**config.mk**
```make
export PLATFORM = asap7
export DESIGN_NAME = bus_gpio
export DESIGN_NICKNAME = d
export VERILOG_FILES = /design/src/rtl/bus_gpio_pkg.sv /design/src/rtl/gpio_sync_edge.sv /design/src/rtl/bus_gpio.sv
export SDC_FILE = /design/constraint.sdc
export NUM_CORES = 1
export LEC_CHECK = 0
export ABC_CLOCK_PERIOD_IN_PS = 210
export BUFFER_PORTS_ARGS = -buffer_cell BUFx2_ASAP7_75t_R
export CAP_MARGIN = 0
export CORE_ASPECT_RATIO = 0.5
export CORE_MARGIN = 1.5
export CORE_UTILIZATION = 40
export CORNER = TC
export DETAILED_ROUTE_END_ITERATION = 8
export PLACE_DENSITY = 0.68
export SYNTH_ARGS = -nofsm -noshare
export SYNTH_HDL_FRONTEND = slang
export SYNTH_HIERARCHICAL = 1
export SYNTH_MINIMUM_KEEP_SIZE = 0
export SYNTH_SLANG_ARGS = --single-unit
```
**constraint.sdc**
```tcl
# times in ps, capacitances in fF
create_clock -name clk -period 210 [get_ports clk]
set_clock_uncertainty 15 [all_clocks]
set_input_delay 31.5 -clock clk [delete_from_list [all_inputs] [get_ports clk]]
set_output_delay 31.5 -clock clk [all_outputs]
set_load 1 [all_outputs]
```
**src/rtl/bus_gpio_pkg.sv**
```systemverilog
// Shared constants and types for the bus_gpio slave.
// Word indices are decoded from bAddr[4:2]; byte offset = index * 4.
package bus_gpio_pkg;

    localparam int unsigned BUS_W  = 32;
    localparam int unsigned WIDX_W = 3;

    typedef logic [WIDX_W-1:0] gpio_widx_t;

    localparam gpio_widx_t GPIO_OFF_DOUT  = 3'd0;  // 0x00
    localparam gpio_widx_t GPIO_OFF_DIR   = 3'd1;  // 0x04
    localparam gpio_widx_t GPIO_OFF_DIN   = 3'd2;  // 0x08
    localparam gpio_widx_t GPIO_OFF_IEN   = 3'd3;  // 0x0C
    localparam gpio_widx_t GPIO_OFF_ISTAT = 3'd4;  // 0x10
    localparam gpio_widx_t GPIO_OFF_IPOL  = 3'd5;  // 0x14
    localparam gpio_widx_t GPIO_OFF_SET   = 3'd6;  // 0x18
    localparam gpio_widx_t GPIO_OFF_CLR   = 3'd7;  // 0x1C

endpackage

```
**src/rtl/gpio_sync_edge.sv**
```systemverilog
// Pad-input synchronizer chain plus one history flop for edge detection.
// rise_c/fall_c are combinational from flops and valid for exactly one cycle per edge.
module gpio_sync_edge #(
    parameter int unsigned WIDTH       = 8,
    parameter int unsigned SYNC_STAGES = 2
) (
    input  logic             clk,
    input  logic             rst,
    input  logic [WIDTH-1:0] pin,
    output logic [WIDTH-1:0] sync_in,
    output logic [WIDTH-1:0] rise_c,
    output logic [WIDTH-1:0] fall_c
);

    logic [SYNC_STAGES-1:0][WIDTH-1:0] chain;
    logic [WIDTH-1:0]                  prev_in;

    // chain[0] takes the raw pin; the last stage is the synchronized value
    always_ff @(posedge clk) begin
        if (rst) begin
            chain   <= '0;
            prev_in <= '0;
        end else begin
            chain   <= {chain[SYNC_STAGES-2:0], pin};
            prev_in <= chain[SYNC_STAGES-1];
        end
    end

    assign sync_in = chain[SYNC_STAGES-1];
    assign rise_c  = sync_in & ~prev_in;
    assign fall_c  = ~sync_in & prev_in;

endmodule

```
**src/rtl/bus_gpio.sv**
```systemverilog
// GPIO slave (bus slot 1): register file, read mux, edge interrupts.
// Optional GPIO_SETCLR_EN enables write-only DATA_SET (0x18) / DATA_CLR (0x1C).
module bus_gpio
    import bus_gpio_pkg::*;
#(
    parameter int unsigned WIDTH       = 8,
    parameter int unsigned SYNC_STAGES = 2
) (
    input  logic             clk,
    input  logic             rst,
    input  logic             bSel,
    input  logic [31:0]      bAddr,
    input  logic             bWe,
    input  logic [31:0]      bWData,
    output logic [31:0]      bRData,
    input  logic [WIDTH-1:0] gpio_in,
    output logic [WIDTH-1:0] gpio_out,
    output logic [WIDTH-1:0] gpio_oe,
    output logic             irq
);

    logic [WIDTH-1:0] dout;
    logic [WIDTH-1:0] dir;
    logic [WIDTH-1:0] ien;
    logic [WIDTH-1:0] istat;
    logic [WIDTH-1:0] ipol;

    logic [WIDTH-1:0] sync_in;
    logic [WIDTH-1:0] rise_c;
    logic [WIDTH-1:0] fall_c;
    logic [WIDTH-1:0] ev_c;
    logic [WIDTH-1:0] clr_c;
    logic [WIDTH-1:0] wdata_c;
    logic [BUS_W-1:0] rdata_c;
    logic             wr_c;
    logic             rd_c;
    gpio_widx_t       widx_c;

    // Address bits outside [4:2] and write-data bits above WIDTH are don't-care
    logic unused_bits;
    assign unused_bits = ^{bAddr[31:5], bAddr[1:0], bWData};

    gpio_sync_edge #(
        .WIDTH       (WIDTH),
        .SYNC_STAGES (SYNC_STAGES)
    ) u_sync_edge (
        .clk     (clk),
        .rst     (rst),
        .pin     (gpio_in),
        .sync_in (sync_in),
        .rise_c  (rise_c),
        .fall_c  (fall_c)
    );

    assign widx_c  = bAddr[4:2];
    assign wr_c    = bSel & bWe;
    assign rd_c    = bSel & ~bWe;
    assign wdata_c = bWData[WIDTH-1:0];
    assign ev_c    = (ipol & rise_c) | (~ipol & fall_c);
    assign clr_c   = (wr_c && (widx_c == GPIO_OFF_ISTAT)) ? wdata_c : '0;

    // Read mux; reserved / write-only slots return 0
    always_comb begin
        rdata_c = '0;
        unique case (widx_c)
            GPIO_OFF_DOUT:  rdata_c = BUS_W'(dout);
            GPIO_OFF_DIR:   rdata_c = BUS_W'(dir);
            GPIO_OFF_DIN:   rdata_c = BUS_W'(sync_in);
            GPIO_OFF_IEN:   rdata_c = BUS_W'(ien);
            GPIO_OFF_ISTAT: rdata_c = BUS_W'(istat);
            GPIO_OFF_IPOL:  rdata_c = BUS_W'(ipol);
            default:        rdata_c = '0;
        endcase
    end

    // Register file; in IRQ_STAT a new event overrides a same-cycle W1C
    always_ff @(posedge clk) begin
        if (rst) begin
            dout   <= '0;
            dir    <= '0;
            ien    <= '0;
            istat  <= '0;
            ipol   <= '0;
            irq    <= 1'b0;
            bRData <= '0;
        end else begin
            if (wr_c) begin
                unique case (widx_c)
                    GPIO_OFF_DOUT: dout <= wdata_c;
                    GPIO_OFF_DIR:  dir  <= wdata_c;
                    GPIO_OFF_IEN:  ien  <= wdata_c;
                    GPIO_OFF_IPOL: ipol <= wdata_c;
`ifdef GPIO_SETCLR_EN
                    GPIO_OFF_SET:  dout <= dout | wdata_c;
                    GPIO_OFF_CLR:  dout <= dout & ~wdata_c;
`endif
                    default: ;
                endcase
            end
            istat <= (istat & ~clr_c) | ev_c;
            irq   <= |(istat & ien);
            if (rd_c) begin
                bRData <= rdata_c;
            end
        end
    end

    assign gpio_out = dout;
    assign gpio_oe  = dir;

endmodule

```
## Yosys cells after proc, flatten, opt, wreduce, memory -nomap -nowiden

Index checks and enable logic that the tools add are counted.

- Register bits after elaboration: 97
- Input port bits: 76
- Output and inout port bits: 49
- Logic and storage cells: 39

- Equal/unequal tests: 5
- Muxes and demuxes: 2
- Bitwise logic cells: 15
- Reduce and logical (&&, ||, !) cells: 7

Operators with widths:

| operator | number |
|---|---|
| 8-bit AND | 6 |
| 8-bit one-hot mux with 6 select lines | 1 |
| 8-bit NOT | 4 |
| 8-bit bitwise OR | 2 |
| 8-bit 2-to-1 mux | 1 |
| 2-bit AND reduction | 4 |
| 8-bit OR reduction | 1 |
| 3-bit by 2-bit equality test with 1-bit output (second input constant) | 2 |
| 3-bit equality test (second input constant) | 2 |
| 3-bit by 1-bit equality test with 1-bit output (second input constant) | 1 |
| 3-bit logical NOT | 1 |
| 1-bit AND | 2 |
| 1-bit logical AND | 1 |
| 1-bit NOT | 1 |

## Depth between registers and ports, before layout

Gate-level depths: netlist (run 1).

- Depth after elaboration: 6
- Mapped depth: 7

## By module

The synthesis (run 1) kept the hierarchy.

Modules (own cells, without submodules):

| module | instances | cells each | area each (µm²) |
|---|---|---|---|
| bus_gpio | 1 | 329 | 40.197 |
| gpio_sync_edge | 1 | 83 | 12.655 |

## Worst setup path after synthesis (run 1)

Ideal clock, no wire load.

- Path type: flip-flop to flip-flop
- Start point: register u_sync_edge.chain (netlist bit u_sync_edge/sync_in[5])
- End point: register bRData[5]
- Setup time: 20.1 ps
- Arrival: 177.7 ps
- Setup slack: -2.7 ps
- Cell stages (with the launch flop): 7
- Period minus slack after synthesis: 212.7 ps
- Cell sequence: DFFHQNx1 > INVx2 > BUFx2 > AND2x2 > AO21x1 > AO32x1 > OA31x2

- Longest elaborated chain between the ends: 1

Ends and longest elaborated chain:

| item | line | RTL |
|---|---|---|
| start: declaration | gpio_sync_edge.sv:15 | `logic [SYNC_STAGES-1:0][WIDTH-1:0] chain;` |
| start signal: assignment | gpio_sync_edge.sv:24 | `chain <= {chain[SYNC_STAGES-2:0], pin};` |
| 8-bit one-hot mux with 6 select lines | bus_gpio.sv:65 | `unique case (widx_c)` |
| end signal: assignment | bus_gpio.sv:103 | `bRData <= rdata_c;` |
| end: declaration | bus_gpio.sv:15 | `output logic [31:0] bRData,` |

Every way passes these cells.
A chain may end at the register's enable or synchronous reset.

## Worst setup path after layout (run 1)

- Start point: register dout[2] (netlist: gpio_out[2])
- End point: output gpio_out[2]

RTL lines:

| item | line | RTL |
|---|---|---|
| start: declaration | bus_gpio.sv:22 | `logic [WIDTH-1:0] dout;` |
| start signal: assignment | bus_gpio.sv:89 | `GPIO_OFF_DOUT: dout <= wdata_c;` |
| end: declaration | bus_gpio.sv:17 | `output logic [WIDTH-1:0] gpio_out,` |

No word-level cell between the ends.

==> results.ini, run 1 <==
[cts]
cts_max_level = 3
cts_buffer_depth = 2
cts.sinks = 73
clkLatencyLatePin_ps = 63
cts-buffers-inserted = 9
clock-root-buffer = BUFx4
clk_pin_slew_ps = 23
cts_tree = done

[synthesis]
synth_cell_types = 30
synth_seq_cells = 73
syn_area_um2 = 52.9
synthCells = 412
synth-seq-area-share_pct = 40.3
synth_warnings = 33
postSynthAreaPerCell_um2 = 0.128

[cells_and_area]
nets = 604
area_growth_pct = 20.2
diodes = 0
layout-drive-gt1-share_pct = 46.7

[worst_setup_path]
worst-r2r-cell-count = 5
worstPathArrival_ps = 160
endpoint_kind = primary output
crit_required_ps = 164
timing_worst_setup_path_type = reg -> out
worst-path-max-fanout = 2
start_kind = register

[die]
die_h_um = 11.1
start_util_pct = 41.7
dieArea_um2 = 214
die_width_um = 19.3
num_rows = 29
core_um2 = 127
io_pins = 125

[sta]
setup_ws_ps = 3.18
slew_viol_final = 0
min_period_ps = 207
clock.fmax_mhz = 4840
slew_headroom_pct = 79.1
fin_crit_sh_pct = 98.5
hold_slack_ps = 3.15
worstMarginPinSlew_ps = 66.9
hold_viol_final = 0
setup_viol = 0
grt_setup_unrepaired = yes

[power]
vdd_drop_max_mv = 4.00
power.density_nw_per_um2 = 13200
p_leak_nw = 62.5

[drt]
dr.pass1.iters = 3
num_vias = 3690
wl_m4_um = 117
wl_m2_um = 501
drtIter0Drc = 101
ant_nets = 0
route.detailed.drc = 0
wl_per_cell_um = 1.76
vias_per_cell = 6.24
routed_wl_um = 1040
m3_length_um = 382

[run]
maxCapViolations = 0

[placement]
pre_cts_ws_ps = -16.1
place_congestion = 0.580
port_buffers = 47
dp_hpwl_um = 796

[hold_path]
hp-class = in -> reg
holdPathStages = 4

[global_routing]
grt_pass1_wl_um = 1620
grt_usage_pct = 5.93
gr-total-overflow = 0
grt_max_degree = 40
grt_pass1_vias = 3249

[status]
run_status = complete, no violations

[flip-flops by register name (all words and copies together) (netlist names)]
signal               flops
u_sync_edge/chain        8
u_sync_edge/sync_in      8
gpio_oe                  8
istat                    8
ien                      8
gpio_out                 8
u_sync_edge/prev_in      8
ipol                     8
irq                      1
bRData                   8
[path summary, 6_finish.rpt]
kind	start	to	slack (ps)
max	gpio_out[2]$_SDFFE_PP0P_	gpio_out[2]	3
min	bWData[1]	istat[1]$_SDFF_PP0_	3
max reg2reg	u_sync_edge/sync_in[6]$_SDFF_PP0_	bRData[6]$_SDFFE_PP0P_	7
min reg2reg	u_sync_edge/sync_in[3]$_SDFF_PP0_	u_sync_edge/prev_in[3]$_SDFF_PP0_	36
[synthesized netlist by cell type (all sizes together)]
master  count  share of area (%)
DFFHQN     73                 40
INV        59                5.0
BUF        54                 10
NOR2       39                7.6
NAND2      37                6.1
OA211      35                7.7
AND2       32                5.3
AO21       26                4.3
AOI21      14                3.1
AO32       13                2.9
OA21        7                1.4
OA31        6                2.5
OR4         5               0.97
OAI22       3               0.83
AND3        2               0.33
AND5        1               0.55
AO221       1               0.28
AO22        1               0.25
OAI21       1               0.22
OR2         1               0.17
OR3         1               0.17
TIELO       1              0.083
[report_power, final]
part | switching, mW | leakage [nW] | internal [mW]
Clock | 0.147 | 2.17 | 0.137
Combinational | 0.0573 | 44.1 | 0.0624
Sequential | 0.0114 | 16.2 | 0.426
Total | 0.215 | 62.5 | 0.625
[metal layers]
layer	vias up	part of all wire (%)	track usage, %
M6	0	0	0
M5	0	3.8	2.12
M3	227	37	8.80
M2	1895	48	16.0
M4	39	11	2.35
M1	1529	-	-
M7	-	0	0
[worst max-delay path, stage by stage (launching register included)]
cell and delay [ps]:
DFFHQNx1 58, INVx1 19, BUFx3 21
[layout by cell type, fill, tap and decap left out]
| cell | n |
|---|---|
| BUFx3 | 57 |
| AOI21x1 | 14 |
| BUFx4f | 1 |
| BUFx2 | 69 |
| NAND2x1 | 37 |
| OAI21x1 | 1 |
| OA211x2 | 35 |
| NOR2x1 | 29 |
| OR2x2 | 1 |
| AND5x2 | 1 |
| AO21x1 | 26 |
| TIELOx1 | 24 |
| BUFx10 | 2 |
| OR3x1 | 1 |
| INVx1 | 54 |
| OAI22x1 | 3 |
| INVx3 | 3 |
| AO22x1 | 1 |
| OA31x2 | 6 |
| AO32x1 | 13 |
| INVx2 | 4 |
| DFFHQNx1 | 73 |
| BUFx6f | 11 |
| OA21x2 | 7 |
| AO221x1 | 1 |
| AND3x1 | 2 |
| OR4x1 | 5 |
| INVx5 | 1 |
| AND2x2 | 32 |
| BUFx4 | 9 |
| NOR2x2 | 10 |
[stage by stage]
step | setup TNS [ps] | cell area [um^2] | util (%) | cells | power, mW
floorplan | -2.69 | 53.9 | - | 435 | 0.537
global placement | -452 | 57.6 | 45.4 | 524 | 0.560
detailed placement | -449 | 57.6 | 45.4 | 524 | 0.560
CTS | 0 | 61.7 | 48.7 | 571 | 0.840
global route | -15.2 | 63.6 | 50.1 | 591 | 0.864
finish | 0 | 63.6 | 50.1 | 591 | 0.840
[final cells by class]
cell class	instances	area, um^2
clock inverters	3	0.248
repair buffers	136	11.5
inverters	59	2.67
tie cells	24	1.05
multi-input cells	225	23.5
fillers	664	63.3
well taps	58	1.69
flip-flops and latches	73	21.3
clock buffers	13	1.52
[cell families (layout without fill, tap and decap cells)]
group	after synthesis	in the layout	synth area share [%]
simple gates	118	118	21.2
buf+inv	113	211	15.1
other cells	1	24	0.0828
compound gates	107	107	23.4
flops	73	73	40.3
[timing repair]
action / in CTS / in global routing
endpoints found under the setup margin: 5 / 14
setup buffers: 5 / 18
hold buffers: 26 / 2
gates resized for setup: 0 / 7
endpoints found under the hold margin: 59 / 2
pin swaps: 0 / 0
Power figures use the tool's default switching activity.
==> inputs of run 2 (changes only) <==
--- a/config.mk
+++ b/config.mk
@@ -5,15 +5,17 @@
 export SDC_FILE = /design/constraint.sdc
 export NUM_CORES = 1
 export LEC_CHECK = 0
-export ABC_CLOCK_PERIOD_IN_PS = 210
+export ABC_CLOCK_PERIOD_IN_PS = 180
 export BUFFER_PORTS_ARGS = -buffer_cell BUFx2_ASAP7_75t_R
 export CAP_MARGIN = 0
 export CORE_ASPECT_RATIO = 0.5
 export CORE_MARGIN = 1.5
 export CORE_UTILIZATION = 40
 export CORNER = TC
+export CTS_BUF_LIST = BUFx4_ASAP7_75t_R
 export DETAILED_ROUTE_END_ITERATION = 8
 export PLACE_DENSITY = 0.68
+export REMOVE_ABC_BUFFERS = 1
 export SYNTH_ARGS = -nofsm -noshare
 export SYNTH_HDL_FRONTEND = slang
 export SYNTH_HIERARCHICAL = 1
==> constraint.sdc (replaced) <==
# times in ps, capacitances in fF
create_clock -name clk -period 180 [get_ports clk]
set_clock_uncertainty 15 [all_clocks]
set_input_delay 27 -clock clk [delete_from_list [all_inputs] [get_ports clk]]
set_output_delay 27 -clock clk [all_outputs]
set_load 1 [all_outputs]
==> results.ini, run 2 (synthesis results as in run 1) <==
[power]
p_clk_share_pct = 28.7
p_leak_nw = 75.2
switchingPower_mw = 0.259
vdd_drop_max_mv = 4.40
swShare_pct = 27.2
p_int_mw = 0.693
power_frac_seq_pct = 53.4
combPwrFrac_pct = 17.9
power.density_nw_per_um2 = 13600

[placement]
port_buffers = 47
place_congestion = 0.563
pre_cts_ws_ps = -36.5
dp_hpwl_um = 823
dpl.cell_count = 556

[cts]
cts_buffer_depth = 2
cts_tree = done
cts_max_level = 3
clk_pin_slew_ps = 25
clock-root-buffer = BUFx4
clkLatencyLatePin_ps = 65
cts.sinks = 73
cts-buffers-inserted = 9

[cells_and_area]
multi_input_area_um2 = 23.7
layout-drive-gt1-share_pct = 54.4
final_cell_mix = BUFx3, DFFHQNx1, BUFx2
diodes = 0
fill_cells = 630
final_common_cell = BUFx3
regArea_um2 = 21.3
nets = 674
stdcell_count = 661
area_growth_pct = 32.2

[die]
start_util_pct = 41.7
core_um2 = 127
io_pins = 125
die_width_um = 19.3
num_rows = 29
die_h_um = 11.1
dieArea_um2 = 214

[hold_path]
hp-class = in -> reg
hold_path_startpoint = bWData[3]

[sta]
min_period_ps = 214
fin_setup_tns_ps = -549
slew_headroom_pct = 81.4
grt_setup_unrepaired = yes
hold_viol_final = 0
setup_viol = 37
fin_crit_sh_pct = 119
worstMarginPinSlew_ps = 59.6
slew_viol_final = 0
hold_slack_ps = 1.34
setup_ws_ps = -34.3
clock.fmax_mhz = 4670

[worst_setup_path]
crit_buf_inv = 3
worstPathArrival_ps = 172
critPathLaunch = gpio_oe[0]$_SDFFE_PP0P_
timing_worst_setup_path_type = reg -> out
endpoint_kind = primary output
path_cells = INVx1 > BUFx3 > BUFx6f
worst-path-max-fanout = 2
cpLargestDelayFamily = flip-flops
start_kind = register
crit_required_ps = 138
cp_slowest_stage_delay_ps = 57
critPathSlowestCell = DFFHQNx1
crit-reg2reg-launch = u_sync_edge/sync_in[1]$_SDFF_PP0_

[drt]
num_vias = 4125
wl_per_cell_um = 1.74
ant_nets = 0
drtIter0Drc = 82
dr.pass1.iters = 4
route.detailed.drc = 0
vias_per_cell = 6.24
routed_wl_um = 1150

[status]
failed_checks = setup timing
run_status = complete, but fails checks

[global_routing]
grt_pass1_wl_um = 1790
grt_usage_pct = 6.62
grt_max_degree = 22
gr-total-overflow = 0
grt_pass1_vias = 3786

[run]
maxCapViolations = 0

## run 2: layout make-up
class	instances	area share [%]
sequential	73	30.5
tie	24	1.50
inverter	59	3.99
clock inverter	7	0.647
multi-input combinational	225	34.0
clock buffer	9	1.31
tap	58	2.42
timing repair buffer	206	25.7
## run 2: routing by layer
metal  track usage, %  wire [um]  part of all wire [%]
M2               15.1        471                    41
M3               12.7        511                    45
M4               2.32        118                    10
M5               2.16         45                   3.9
M6                  0          0                     0
M7                  0          0                     0
## run 2: power groups by stage
stage | clock, mW | sequential, mW | combinational, mW
2_1_floorplan | 0 | 0.530 | 0.0659
3_5_place_dp | 0 | 0.529 | 0.135
3_3_place_gp | 0 | 0.529 | 0.134
4_1_cts | 0.275 | 0.509 | 0.163
5_1_grt | 0.293 | 0.509 | 0.179
6_report | 0.273 | 0.509 | 0.171
## run 2: per-stage QoR
| step | utilization [%] | instance area [um^2] | power [mW] |
|---|---|---|---|
| floorplan | - | 48.6 | 0.596 |
| global placement | 47.6 | 60.4 | 0.663 |
| detailed placement | 47.6 | 60.4 | 0.664 |
| CTS | 53.8 | 68.3 | 0.947 |
| global route | 55.1 | 69.9 | 0.981 |
| finish | 55.1 | 69.9 | 0.953 |
## run 2: worst reg2reg max path, delay by kind of cell (launching register included)
kind | cells | stage delay, ps
flip-flops | 1 | 60
buffers and inverters | 1 | 15
AO/OA/AOI/OAI | 3 | 72
AND/OR/NAND/NOR | 1 | 21
## run 2: timing repair
| item | 4_1_cts | 5_1_grt |
|---|---|---|
| pin swaps | 7 | 11 |
| setup endpoints to repair | 34 | 39 |
| hold buffers | 39 | 4 |
| setup buffers | 33 | 18 |
| gates resized for setup | 37 | 4 |
| endpoints found under the hold margin | 50 | 15 |
## run 2: final timing paths
path | slack, ps | end | depth (start not counted)
setup / recovery | -34 | gpio_oe[0] | 3
hold / removal | 1 | istat[3]$_SDFF_PP0_ | 4
hold reg to reg | 34 | u_sync_edge/sync_in[7]$_SDFF_PP0_ | 1
setup reg to reg | -15 | bRData[1]$_SDFFE_PP0P_ | 5
